--- config.mk ---
export PLATFORM = asap7
export DESIGN_NAME = csa_stream_accumulator_flat
export DESIGN_NICKNAME = d
export VERILOG_FILES = /design/src/rtl/csa_stream_accumulator_if.sv /design/src/rtl/csa_stream_accumulator.sv /design/src/flat_wrapper.sv
export SDC_FILE = /design/constraint.sdc
export NUM_CORES = 1
export LEC_CHECK = 0
export ABC_CLOCK_PERIOD_IN_PS = 250
export BUFFER_PORTS_ARGS = -buffer_cell BUFx2_ASAP7_75t_R
export CAP_MARGIN = 20
export CORE_UTILIZATION = 45
export CORNER = BC
export DETAILED_ROUTE_END_ITERATION = 8
export GPL_ROUTABILITY_DRIVEN = 0
export GPL_TIMING_DRIVEN = 0
export HOLD_SLACK_MARGIN = 2.0
export PLACE_DENSITY_LB_ADDON = 0.15
export SYNTH_ARGS = -nofsm -noshare
export SYNTH_HDL_FRONTEND = slang
export SYNTH_SLANG_ARGS = --single-unit
--- constraint.sdc ---
# times in ps, capacitances in fF
create_clock -name clk -period 250 [get_ports clk]
set_clock_uncertainty 5 [all_clocks]
set_input_delay 37.5 -clock clk [delete_from_list [all_inputs] [get_ports clk]]
set_output_delay 37.5 -clock clk [all_outputs]
set_load 2 [all_outputs]
--- src/rtl/csa_stream_accumulator_if.sv ---
`default_nettype none
// ============================================================================
//  Module      : csa_stream_accumulator_if
//  Description : Beat-in / result-out handshake bundle for the streaming
//                carry-save accumulator. The slave modport is the
//                accumulator side; the master modport is the producer and
//                consumer side.
//  Revision    : 1.0 - initial release
// ============================================================================
interface csa_stream_accumulator_if #(
    parameter int W_IN  = 12,
    parameter int ACC_W = 15,
    parameter int LANES = 2,
    parameter int CNT_W = 8
);
    logic                  in_valid;
    logic                  in_ready;
    logic [LANES*W_IN-1:0] in_data;
    logic                  in_last;
    logic                  out_valid;
    logic                  out_ready;
    logic [ACC_W-1:0]      out_sum;
    logic                  out_ovf;
    logic [CNT_W-1:0]      out_beats;

    modport slave (
        input  in_valid, in_data, in_last, out_ready,
        output in_ready, out_valid, out_sum, out_ovf, out_beats
    );

    modport master (
        output in_valid, in_data, in_last, out_ready,
        input  in_ready, out_valid, out_sum, out_ovf, out_beats
    );
endinterface
`default_nettype wire

--- src/rtl/csa_stream_accumulator.sv ---
`default_nettype none
// ============================================================================
//  Module      : csa_stream_accumulator
//  Description : Streaming multi-lane carry-save accumulator. Each accepted
//                beat's LANES operands are folded into a redundant sum/carry
//                pair through a chain of 3:2 compressors; the last beat
//                triggers one carry-propagate cycle and the resolved result
//                is offered under valid/ready.
//  Options     : CSA_ACC_SAT_EN - saturate out_sum to all-ones on overflow
//                (default: wrap mod 2^ACC_W). out_ovf is the same either way.
//  Revision    : 1.0 - initial release
// ============================================================================
module csa_stream_accumulator #(
    parameter int W_IN  = 12,
    parameter int ACC_W = 15,
    parameter int LANES = 2,
    parameter int CNT_W = 8
) (
    input  wire logic                clk,
    input  wire logic                rst,
    csa_stream_accumulator_if.slave  bus
);

    localparam logic [1:0] S_ACC = 2'd0;
    localparam logic [1:0] S_CPA = 2'd1;
    localparam logic [1:0] S_OUT = 2'd2;

    localparam logic [CNT_W-1:0] c_cnt_max = {CNT_W{1'b1}};

    logic [1:0]       r_state;
    logic [1:0]       w_state_next;
    logic             w_in_ready;
    logic             w_out_valid;
    logic             w_beat;
    logic             w_release;

    logic [ACC_W-1:0] r_sum;
    logic [ACC_W-1:0] r_carry;
    logic             r_ovf;
    logic [CNT_W-1:0] r_cnt;

    logic [ACC_W-1:0] r_out_sum;
    logic             r_out_ovf;
    logic [CNT_W-1:0] r_out_beats;

    logic [ACC_W-1:0] w_s;
    logic [ACC_W-1:0] w_c;
    logic [ACC_W-1:0] w_x;
    logic [ACC_W-1:0] w_maj;
    logic             w_drop;

    logic [ACC_W:0]   w_cpa;
    logic             w_ovf_total;
    logic [ACC_W-1:0] w_result;

    // State register.
    always_ff @(posedge clk) begin
        if (rst) begin
            r_state <= S_ACC;
        end else begin
            r_state <= w_state_next;
        end
    end

    // Next-state and handshake outputs.
    always_comb begin
        w_state_next = r_state;
        w_in_ready   = 1'b0;
        w_out_valid  = 1'b0;
        case (r_state)
            S_ACC: begin
                w_in_ready = 1'b1;
                if (bus.in_valid && bus.in_last) begin
                    w_state_next = S_CPA;
                end
            end
            S_CPA: begin
                w_state_next = S_OUT;
            end
            S_OUT: begin
                w_out_valid = 1'b1;
                if (bus.out_ready) begin
                    w_state_next = S_ACC;
                end
            end
            default: begin
                w_state_next = S_ACC;
            end
        endcase
    end

    assign w_beat    = w_in_ready && bus.in_valid;
    assign w_release = w_out_valid && bus.out_ready;

    // Compressor chain: each lane is folded into the running pair with one
    // 3:2 stage. A majority bit at the MSB would be shifted out of the
    // carry word; since every operand is unsigned, losing it means the true
    // total no longer fits, so it is recorded as overflow.
    always_comb begin
        w_s    = r_sum;
        w_c    = r_carry;
        w_x    = '0;
        w_maj  = '0;
        w_drop = 1'b0;
        for (int k = 0; k < LANES; k++) begin
            w_x    = ACC_W'(bus.in_data[k*W_IN +: W_IN]);
            w_maj  = (w_s & w_c) | (w_s & w_x) | (w_c & w_x);
            w_s    = w_s ^ w_c ^ w_x;
            w_drop = w_drop | w_maj[ACC_W-1];
            w_c    = {w_maj[ACC_W-2:0], 1'b0};
        end
    end

    // Carry-propagate add of the redundant pair; carry-out is also overflow.
    assign w_cpa       = {1'b0, r_sum} + {1'b0, r_carry};
    assign w_ovf_total = r_ovf | w_cpa[ACC_W];

`ifdef CSA_ACC_SAT_EN
    assign w_result = w_ovf_total ? {ACC_W{1'b1}} : w_cpa[ACC_W-1:0];
`else
    assign w_result = w_cpa[ACC_W-1:0];
`endif

    // Accumulator and result registers.
    always_ff @(posedge clk) begin
        if (rst) begin
            r_sum       <= '0;
            r_carry     <= '0;
            r_ovf       <= 1'b0;
            r_cnt       <= '0;
            r_out_sum   <= '0;
            r_out_ovf   <= 1'b0;
            r_out_beats <= '0;
        end else begin
            if (w_beat) begin
                r_sum   <= w_s;
                r_carry <= w_c;
                r_ovf   <= r_ovf | w_drop;
                if (r_cnt != c_cnt_max) begin
                    r_cnt <= r_cnt + CNT_W'(1);
                end
            end
            if (r_state == S_CPA) begin
                r_out_sum   <= w_result;
                r_out_ovf   <= w_ovf_total;
                r_out_beats <= r_cnt;
            end
            // The next transaction must start from a clean pair.
            if (w_release) begin
                r_sum   <= '0;
                r_carry <= '0;
                r_ovf   <= 1'b0;
                r_cnt   <= '0;
            end
        end
    end

    assign bus.in_ready  = w_in_ready;
    assign bus.out_valid = w_out_valid;
    assign bus.out_sum   = r_out_sum;
    assign bus.out_ovf   = r_out_ovf;
    assign bus.out_beats = r_out_beats;

endmodule
`default_nettype wire

--- src/flat_wrapper.sv ---
// flat-port wrapper written by rule: the top's interface ports become plain ports
module csa_stream_accumulator_flat 
#(
    parameter int W_IN  = 12,
    parameter int ACC_W = 15,
    parameter int LANES = 2,
    parameter int CNT_W = 8
)
  (clk, rst, bus_in_valid, bus_in_data, bus_in_last, bus_out_ready, bus_in_ready, bus_out_valid, bus_out_sum, bus_out_ovf, bus_out_beats);
  csa_stream_accumulator_if #(.W_IN(W_IN), .ACC_W(ACC_W), .LANES(LANES), .CNT_W(CNT_W)) bus_i ();
  input  wire logic clk;
  input  wire logic rst;
  input wire logic [$bits(bus_i.in_valid)-1:0] bus_in_valid;
  input wire logic [$bits(bus_i.in_data)-1:0] bus_in_data;
  input wire logic [$bits(bus_i.in_last)-1:0] bus_in_last;
  input wire logic [$bits(bus_i.out_ready)-1:0] bus_out_ready;
  output wire logic [$bits(bus_i.in_ready)-1:0] bus_in_ready;
  output wire logic [$bits(bus_i.out_valid)-1:0] bus_out_valid;
  output wire logic [$bits(bus_i.out_sum)-1:0] bus_out_sum;
  output wire logic [$bits(bus_i.out_ovf)-1:0] bus_out_ovf;
  output wire logic [$bits(bus_i.out_beats)-1:0] bus_out_beats;
  assign bus_i.in_valid = bus_in_valid;
  assign bus_i.in_data = bus_in_data;
  assign bus_i.in_last = bus_in_last;
  assign bus_i.out_ready = bus_out_ready;
  assign bus_in_ready = bus_i.in_ready;
  assign bus_out_valid = bus_i.out_valid;
  assign bus_out_sum = bus_i.out_sum;
  assign bus_out_ovf = bus_i.out_ovf;
  assign bus_out_beats = bus_i.out_beats;
  csa_stream_accumulator #(.W_IN(W_IN), .ACC_W(ACC_W), .LANES(LANES), .CNT_W(CNT_W)) u_core (.clk(clk), .rst(rst), .bus(bus_i));
endmodule
## Yosys cells after proc, flatten, opt, wreduce, memory -nomap -nowiden

Index checks and enable logic that the tools add are counted.
W data, S select, Z words.

- Bits in registers: 64
- Input bits: 29
- Output and inout port bits: 26
- Word-level logic and storage cells: 44

- Add/sub/neg operators: 2
- Eq/ne operators: 5
- Mux-type cells: 5
- Bitwise operators: 17
- Reduce and logical (&&, ||, !) cells: 7

Operators by type and width:

| operator | count |
|---|---|
| $and A15 B12 Y15 | 4 |
| $or A15 B15 Y15 | 4 |
| $and A15 B15 Y15 | 2 |
| $xor A15 B12 Y15 | 2 |
| $xor A15 B15 Y15 | 2 |
| $add A15 B15 Y16 | 1 |
| $add A8 B1 Y8 const B | 1 |
| $ne A8 B8 Y1 const B | 1 |
| $pmux W2 S3 | 1 |
| $mux W2 | 2 |
| $reduce_and A2 Y1 | 2 |
| $logic_and A1 B1 Y1 | 3 |
| $or A1 B1 Y1 | 3 |
| $eq A2 B1 Y1 const B | 1 |
| $eq A2 B2 Y1 const B | 1 |
| $logic_not A2 Y1 | 1 |
| $mux W1 | 2 |
| $ne A2 B1 Y1 const B | 1 |
| $ne A2 B2 Y1 const B | 1 |
| $reduce_or A2 Y1 | 1 |

## Depth between registers and ports, before layout

Gate-level depths: netlist of the first run.

- Depth after elaboration: 8
- Mapped depth: 8
- Mapped depth without buffers: 8

## Worst setup path before layout of the first run

No wires, ideal clock.

- Path type: reg-to-reg
- Start point: register u_core.r_sum[2]
- End point: register u_core.r_out_sum[9] (netlist: u_core.bus.out_sum[9])
- Library setup time: 10.1 ps
- Arrival: 203.6 ps
- Required time: 234.9 ps
- Path slack: 31.3 ps
- Stages on the path, launching flop included: 9
- Buffers on the path: 0
- Clock period less this slack: 218.7 ps
- Cells stage by stage: DFFHQNx1 -> INVx1 -> FAx1 -> MAJx2 -> MAJx2 -> NOR3x1 -> NOR2x1 -> XNOR2x2 -> OA211x2

- Cells in the longest elaborated chain, start to end: 1

Ends and longest elaborated chain:

| what | line | RTL |
|---|---|---|
| start: declaration | csa_stream_accumulator.sv:37 | `logic [ACC_W-1:0] r_sum;` |
| start signal: assignment | csa_stream_accumulator.sv:136 | `r_sum <= w_s;` |
| $add A15 B15 Y16 | csa_stream_accumulator.sv:115 | `assign w_cpa = {1'b0, r_sum} + {1'b0, r_carry};` |
| end signal: assignment | csa_stream_accumulator.sv:144 | `r_out_sum <= w_result;` |
| end: declaration | csa_stream_accumulator.sv:42 | `logic [ACC_W-1:0] r_out_sum;` |

No other way between the ends.
A chain may end at the register's enable or synchronous reset.

## Worst setup path in the final report of the first run

- Start point: register u_core.r_sum[2]
- End point: register u_core.r_out_ovf (netlist: u_core.bus.out_ovf)

- Cells in the longest elaborated chain, start to end: 2

Ends and longest elaborated chain:

| what | line | RTL |
|---|---|---|
| $add A15 B15 Y16 | csa_stream_accumulator.sv:115 |  |
| $or A1 B1 Y1 | csa_stream_accumulator.sv:116 | `assign w_ovf_total = r_ovf \| w_cpa[ACC_W];` |
| end signal: assignment | csa_stream_accumulator.sv:145 | `r_out_ovf <= w_ovf_total;` |
| end: declaration | csa_stream_accumulator.sv:43 | `logic r_out_ovf;` |

No other way between the ends.

==> results of run 1 <==
[critical path, cell delays in order, from the launching register on]
cell and delay (ps):
DFFHQNx1 41, INVx1 22, FAx1 28, MAJx2 26, MAJx2 24, NOR3x1 14
OA21x2 23, OA211x2 21, OA21x2 16
[metrics by stage]
step / total power [mW] / hold slack [ps] / cell area, um2 / util, % / worst slack, ps
finish: 1.25 / 7.12 / 64.2 / 54.0 / 22.9
CTS: 1.26 / 5.32 / 64.2 / 54.0 / 23.1
detailed placement: 0.849 / 43.6 / 61.5 / 51.7 / 19.4
global route: 1.29 / 5.74 / 64.2 / 54.0 / 16.8
floorplan: 0.794 / 27.2 / 55.2 / - / 31.3
global placement: 0.845 / 43.1 / 61.5 / 51.7 / 20.9
[routing by layer]
layer  global-route usage, %  routed length (um)  part of all wire, %
M7                         0                   0                    0
M6                         0                   0                    0
M5                      3.02                  37                  3.5
M4                      1.98                  78                  7.3
M3                      16.7                 523                   49
M2                      17.9                 432                   40
[cell families (layout without fill, tap and decap cells)]
family,after synthesis,after routing
AO/OA/AOI/OAI,102,102
XOR/XNOR,24,24
adder cells (fa/ha/maj),33,33
buffers and inverters,101,173
flip-flops,64,64
AND/OR/NAND/NOR,103,103
[state kept, by name, indices dropped and copies added (netlist names)]
name / flops
u_core.r_state: 2
u_core.bus.out_ovf: 1
u_core.r_carry: 14
u_core.r_cnt: 8
u_core.bus.out_sum: 15
u_core.r_sum: 15
u_core.bus.out_beats: 8
u_core.r_ovf: 1
[power by group through the flow]
| stage | combinational, mW | clock [mW] | sequential [mW] |
|---|---|---|---|
| global route | 0.388 | 0.431 | 0.467 |
| finish | 0.370 | 0.416 | 0.464 |
| CTS | 0.373 | 0.418 | 0.465 |
| global placement | 0.367 | 0 | 0.478 |
| floorplan | 0.319 | 0 | 0.475 |
| detailed placement | 0.371 | 0 | 0.478 |
[worst paths after layout]
path | start | end | slack (ps) | depth (start not counted)
hold / removal | rst | u_core.r_state[1]$_SDFFE_PP0P_ | 7 | 3
hold reg to reg | u_core.bus.out_sum[11]$_SDFFE_PP0P_ | u_core.bus.out_sum[11]$_SDFFE_PP0P_ | 43 | 2
setup reg to reg | u_core.r_sum[2]$_SDFFE_PP0P_ | u_core.bus.out_ovf$_SDFFE_PP0P_ | 23 | 8
setup / recovery | u_core.r_sum[2]$_SDFFE_PP0P_ | u_core.bus.out_ovf$_SDFFE_PP0P_ | 23 | 8
[timing repair]
item                                    in CTS  in global routing
endpoints found under the setup margin       0                  0
hold buffers                                 2                  0
hold endpoints to repair                     2                  0
[synthesized netlist by cell type, drive strengths merged]
master  count
NOR3        1
AO21       17
OR4         3
OA21       13
NAND2      40
AOI221      1
AO31        1
OAI21       6
OA222       1
XOR2       16
AO32        1
OR5         1
AND2       15
AOI21       5
AOI211      2
XNOR2       8
OA211      50
INV        81
OR2         4
AND3       12
AO221       3
AND4        3
DFFHQN     64
FA         25
BUF        20
OR3        10
NAND3       2
MAJ         8
OA31        2
NOR2       12
[layout make-up]
class | instances | area (um2) | share of cell area, %
Tap cell | 80 | 2.33 | 3.63
Timing Repair Buffer | 56 | 4.08 | 6.36
Clock buffer | 15 | 2.49 | 3.88
Sequential cell | 64 | 18.7 | 29.1
Multi-Input combinational cell | 262 | 31.4 | 48.9
Buffer | 20 | 1.60 | 2.50
Clock inverter | 1 | 0.0729 | 0.114
Inverter | 81 | 3.56 | 5.54
==> summary.md, run 1 <==
| Metric | Value |
|---|---|
| Gr ovfl total | `0` |
| Seq pwr share | `between 30% and 40%` |
| Crit Path Max Fanout | `3` |
| NetSw | `about 0.37 mW` |
| Finish-stage setup viols | `0` |
| Share of the synthesized area in the top cell type | `approximately 34%` |
| Largest family of logic cells by synthesized area | `compound AO/OA/AOI/OAI gates` |
| Via count | `approximately 3800` |
| Mapped Area | `approximately 55 um2` |
| CP Capture Type | `flop` |
| Placed cells | `561` |
| VDD IR max | `about 11000 uV` |
| Initial DRC Count | `71` |
| Slew Viols, Final | `0` |
| Compound-cell area share of the yosys netlist | `about 22%` |
| I/O pin count | `55` |
| Hpwl dp | `between 800 and 900 um` |
| Pin count of the biggest net entering global routing | `12` |
| # diodes | `0` |
| Filler Cells Inserted | `645` |
| Synth warn | `1` |
| Library cells used by synthesis | `35` |
| Share of cells above drive strength 1 | `around 42%` |
| First-pass GRT wire length | `approximately 1700 um` |
| Nets | `548` |
| Final cycle utilization of the critical path | `90.9%` |
| RSZ-0062 raised after global routing | `no` |
| Syn avg cell area | `around 0.13 um2` |
| Vias per cell | `about 6.6` |
| Clock latency on the worst-skew pair | `47 ps` |
| CTS max path bufs | `2` |
| Final hold violation count | `0` |
| Sequential share of the synthesized area | `between 30% and 40%` |
| Synth area leader | `DFFHQNx1` |
| Vias in the first global route | `between 3000 and 4000` |
| Synth area leaders | `DFFHQNx1, OA211x2, FAx1, INVx1, NAND2x1` |
| Worst Tran Pin Value | `between 40 and 50 ps` |
| 1st-pass router iterations | `3` |
| GR Util All Layers | `a little over 8%` |
| Leak pwr | `~42 nW` |
| Row count | `40` |
| Setup TNS | `0 ps` |
| Htree depth | `3` |
| Comb pwr share | `29.6%` |
| Full die area | `171 um2` |
| Clk pwr share | `about a third` |
| XOR/XNOR share of the synthesized area | `7.02%` |
| Num CTS Buffers | `9` |
| Mapped Cells | `between 400 and 500` |
| Routed wire length | `between 1000 and 1500 um` |
| Synthesized Nets | `481` |
| Most frequent cells in the layout | `INVx1, BUFx2, DFFHQNx1` |
| P_int | `0.880 mW` |
| Core footprint | `between 100 and 150 um2` |
| Startpoint types | `flop` |
| Final cell count without fillers | `about 580` |
| Post-CTS setup buffers | `0` |
| Power Dens Cells | `slightly below 20000 mW/mm2` |
| Rel. slew slack | `between 80% and 90%` |
| Crit Path Category | `flop to flop` |
| # clock sinks | `between 60 and 70` |
| Arr. time, crit path | `around 260 ps` |
| Switching share of power | `around 30%` |
| Chip width | `~13 um` |
| Clock slew at reported path FFs | `approximately 17 ps` |
| Cells resized by post-CTS repair | `0` |
| Initial core utilization | `46.4%` |
| Number of port buffers | `54` |
| Maxcap violations | `0` |
| DRC violation count after routing | `0` |
| Wire per inst | `roughly 1.9 um` |
| Adder-Cell Fraction of Synth Area | `11.1%` |
| Commonest non-fill, non-tap cell in the layout | `INVx1` |
| Clock Tree Root | `BUFx4` |
| Fmax achieved | `4400 MHz` |
| Die H | `~13 um` |
| Area grow syn2layout | `16.3%` |
| Outcome | `completed` |
| Worst hold path type | `primary input to flop` |
| Worst path required time | `between 200 and 300 ps` |
| ANT nets after route | `0` |
| CTS tree | `built` |
| Post-synthesis simple-gate area fraction | `between 10% and 20%` |
| Minimum clock period | `227 ps` |
| Post-synthesis register bit count | `64` |
Power figures use the tool's default switching activity.
==> run 2: changes to the inputs <==
ABC_AREA = 1   (was unset)
ABC_CLOCK_PERIOD_IN_PS = 212   (was 250)
clock period = 212 ps   (was 250 ps; I/O delays follow)
==> summary.md, run 2 <==
| Metric | Value |
|---|---|
| Worst path required time | `247 ps (-37 ps)` |
| M4 wire length | `78 um (unchanged)` |
| Most frequent cell on the critical path | `AOI21x1` |
| M2 WL | `471 um (+9.0%)` |
| Library cells used by synthesis | `26 (-26%)` |
| Clock Tree Root | `BUFx4` |
| Hold-critical path endpoint | `u_core.r_state[1]$_SDFFE_PP0P_` |
| Full die area | `185 um2 (+8.4%)` |
| CP Capture Type | `flop` |
| Crit Path Max Fanout | `5 (+2)` |
| VDD IR max | `5320 uV (-50%)` |
| Flop2flop setup slack | `8 ps (-15 ps)` |
| Nets | `629 (+15%)` |
| Clock latency on the worst-skew pair | `47 ps (about the same)` |
| Comb pwr share | `32.8% (+3.2 points)` |
| CTS tree | `built` |
| Count leader, synth | `INVx1` |
| Crit Path Category | `flop to flop` |
| Filler Cells Inserted | `767 (+19%)` |
| Worst R2R Path Depth | `9 (+1)` |
| Final cycle utilization of the critical path | `96.3% (+5.5 points)` |
| Vias per cell | `6.10 (-7.4%)` |
| Rel. slew slack | `83.9% (-1.1 points)` |
| Initial core utilization | `46.3% (-0.11 points)` |
| Critical R2R Capture | `u_core.bus.out_sum[7]$_SDFFE_PP0P_` |
| Sequential share of the synthesized area | `30.7% (-3.0 points)` |
| Hpwl dp | `913 um (+7.5%)` |
| Slew Viols, Final | `0 (unchanged)` |
| Worst hold path type | `primary input to flop` |
| Top Layer Used | `M5` |
| Pin count of the biggest net entering global routing | `12 (unchanged)` |
| Mapped Cells | `502 (+18%)` |
| Crit path max-delay family | `compound AO/OA/AOI/OAI gates` |
| CP max-delay cell | `DFFHQNx1` |
| Via count | `4050 (+6.2%)` |
| Minimum clock period | `204 ps (-22.9 ps)` |
| Startpoint types | `flop` |
| Core footprint | `131 um2 (+10%)` |
| Total Power | `1.50 mW (+20%)` |
| P_int | `0.997 mW (+13%)` |
| Commonest non-fill, non-tap cell in the layout | `INVx1` |
| Chip width | `13.6 um (+4.1%)` |
| Async set-reset flop share out of synthesis | `0% (unchanged)` |
| Outcome | `completed` |
| Num CTS Buffers | `9 (unchanged)` |
| Post-synthesis register bit count | `64 (unchanged)` |
| DRC violation count after routing | `0 (unchanged)` |
| Clk pwr share | `29.9% (-3.3 points)` |
| Clock slew at reported path FFs | `17 ps (about the same)` |
| Buf+Inv Stages, Crit Path | `2 (+1)` |
| GR Util All Layers | `8.16% (+0.053 points)` |
| # clock sinks | `64 (unchanged)` |
| Min-delay src | `bus_out_ready` |
| Top FF cell, synth | `DFFHQNx1` |
| Htree depth | `3 (unchanged)` |
| Mapped Area | `60.7 um2 (+9.9%)` |
| Routed wl M3 | `542 um (+3.6%)` |
| 1st-pass router iterations | `4 (+1)` |
| Crit-path cells | `BUFx3 -> NOR2x1 -> FAx1 -> INVx1 -> NAND2x1 -> AOI21x1 -> AOI21x1 -> XOR2x2 -> OA21x2` |
| Largest stage delay, worst path | `38 ps (-2 ps)` |
| Final hold violation count | `0 (unchanged)` |
| Seq pwr share | `37.3% (about the same)` |
| Share of the synthesized area in the top cell type | `30.7% (-3.0 points)` |
| Worst Tran Pin Value | `51.7 ps (+3.45 ps)` |
| I/O pin count | `55 (unchanged)` |
| Gr ovfl total | `0 (unchanged)` |
| First-pass GRT wire length | `1880 um (+9.2%)` |
| Initial DRC Count | `63 (-11%)` |
| Most frequent cells in the layout | `INVx1, BUFx2, DFFHQNx1` |
| Share of cells above drive strength 1 | `32.8% (-9.7 points)` |
| Leak pwr | `43.4 nW (+2.6%)` |
| Finish-stage setup viols | `0 (unchanged)` |
| Arr. time, crit path | `239 ps (-22 ps)` |
| Synth warn | `1 (unchanged)` |
| Fmax achieved | `4900 MHz (+11%)` |
| Worst r2r src | `u_core.r_sum[1]$_SDFFE_PP0P_` |
| Synth top cells by count | `INVx1, DFFHQNx1, AOI21x1` |
| NetSw | `0.499 mW (+35%)` |
| Area grow syn2layout | `15.7%` |
| Synth area leaders | `DFFHQNx1, AOI21x1, FAx1, INVx1, AO21x1` |
| Synthesized Nets | `556 (+16%)` |
| Synth area leader | `DFFHQNx1` |
| Power Dens Cells | `21300 mW/mm2 (+9.4%)` |
| ANT nets after route | `0 (unchanged)` |
| Vias in the first global route | `4046 (+7.6%)` |
| Syn avg cell area | `0.121 um2 (-6.5%)` |
| Row count | `42 (+5.0%)` |
| # diodes | `0 (unchanged)` |
| RSZ-0062 raised after global routing | `yes` |
| Number of port buffers | `54 (unchanged)` |
| WHS | `9.93 ps (+2.81 ps)` |
| Hold path cells | `4 (+1)` |
| CTS max path bufs | `2 (unchanged)` |
| Routed wire length | `1130 um (+5.4%)` |
| Wire per inst | `1.70 um (-8.1%)` |
| Die H | `13.6 um (+4.1%)` |
| Switching share of power | `33.4% (+3.8 points)` |
| Maxcap violations | `0 (unchanged)` |
run 2: routing by layer:
layer,global-route usage [%],vias up
M1,-,1644
M2,18.5,2217
M3,16.2,153
M4,2.23,36
M5,2.95,0
M6,0,0
M7,0,-
run 2: cells by family after synthesis:
family / share of synthesized area, %
compound gates: 27.6
xor+xnor: 7.95
fa+ha+maj: 8.41
buf+inv: 11.0
flops: 30.7
simple gates: 14.3
run 2: final cells by class:
class                   count  area [um2]  area share (%)
multi-input cells         303        35.4            50.4
inverters                 115        5.25            7.47
clock buffers              14        2.14            3.05
flip-flops and latches     64        18.7            26.6
plain buffers              20        1.47            2.10
well taps                  84        2.45            3.49
repair buffers             62        4.64            6.60
clock inverters             2       0.146           0.208
run 2: power by group through the flow:
stage	logic (mW)	registers (mW)	clock network [mW]
2_1_floorplan	0.423	0.570	0
4_1_cts	0.494	0.558	0.451
3_5_place_dp	0.488	0.574	0
3_3_place_gp	0.484	0.573	0
6_report	0.491	0.558	0.447
5_1_grt	0.517	0.562	0.466
run 2: worst reg2reg max path, delay by kind of cell, from the launching register on:
kind / cells / stage delay, ps
DFF: 1 / 38
adders and majority gates: 1 / 23
AOI/OAI and AO/OA: 3 / 42
xor gates and xnor gates: 1 / 28
and+or+nand+nor: 2 / 26
buffers and inverters: 2 / 35
run 2: per-stage QoR:
step	util (%)	instance area, um2	worst slack, ps	instances	TNS, ps
6_report	53.6	70.2	7.78	664	0
5_1_grt	53.6	70.2	-0.929	664	-0.929
4_1_cts	53.5	70.1	3.68	664	0
3_5_place_dp	51.2	67.1	-13.4	640	-76.0
3_3_place_gp	51.2	67.1	-12.0	640	-60.4
2_1_floorplan	-	60.8	0.163	502	0
run 2: repair_timing:
| item | 4_1_cts | 5_1_grt |
|---|---|---|
| hold buffers | 4 | 0 |
| resized for setup | 0 | 4 |
| pin swaps | 2 | 1 |
| hold endpoints to repair | 3 | 0 |
| endpoints found under the setup margin | 7 | 5 |
| setup buffers | 4 | 0 |
run 2: worst max-delay path by stage:
stage                                   startpoint                                 end  slack, ps  cells past startpoint
global route          u_core.r_sum[1]$_SDFFE_PP0P_  u_core.bus.out_sum[7]$_SDFFE_PP0P_       -0.9                      9
detailed placement    u_core.r_sum[1]$_SDFFE_PP0P_  u_core.bus.out_sum[7]$_SDFFE_PP0P_        -13                      9
global placement    u_core.r_carry[1]$_SDFFE_PP0P_  u_core.bus.out_sum[7]$_SDFFE_PP0P_        -12                      8
floorplan             u_core.r_sum[1]$_SDFFE_PP0P_  u_core.bus.out_sum[7]$_SDFFE_PP0P_        0.2                      9
finish                u_core.r_sum[1]$_SDFFE_PP0P_  u_core.bus.out_sum[7]$_SDFFE_PP0P_          8                      9
CTS                 u_core.r_carry[2]$_SDFFE_PP0P_  u_core.bus.out_sum[7]$_SDFFE_PP0P_          4                      8
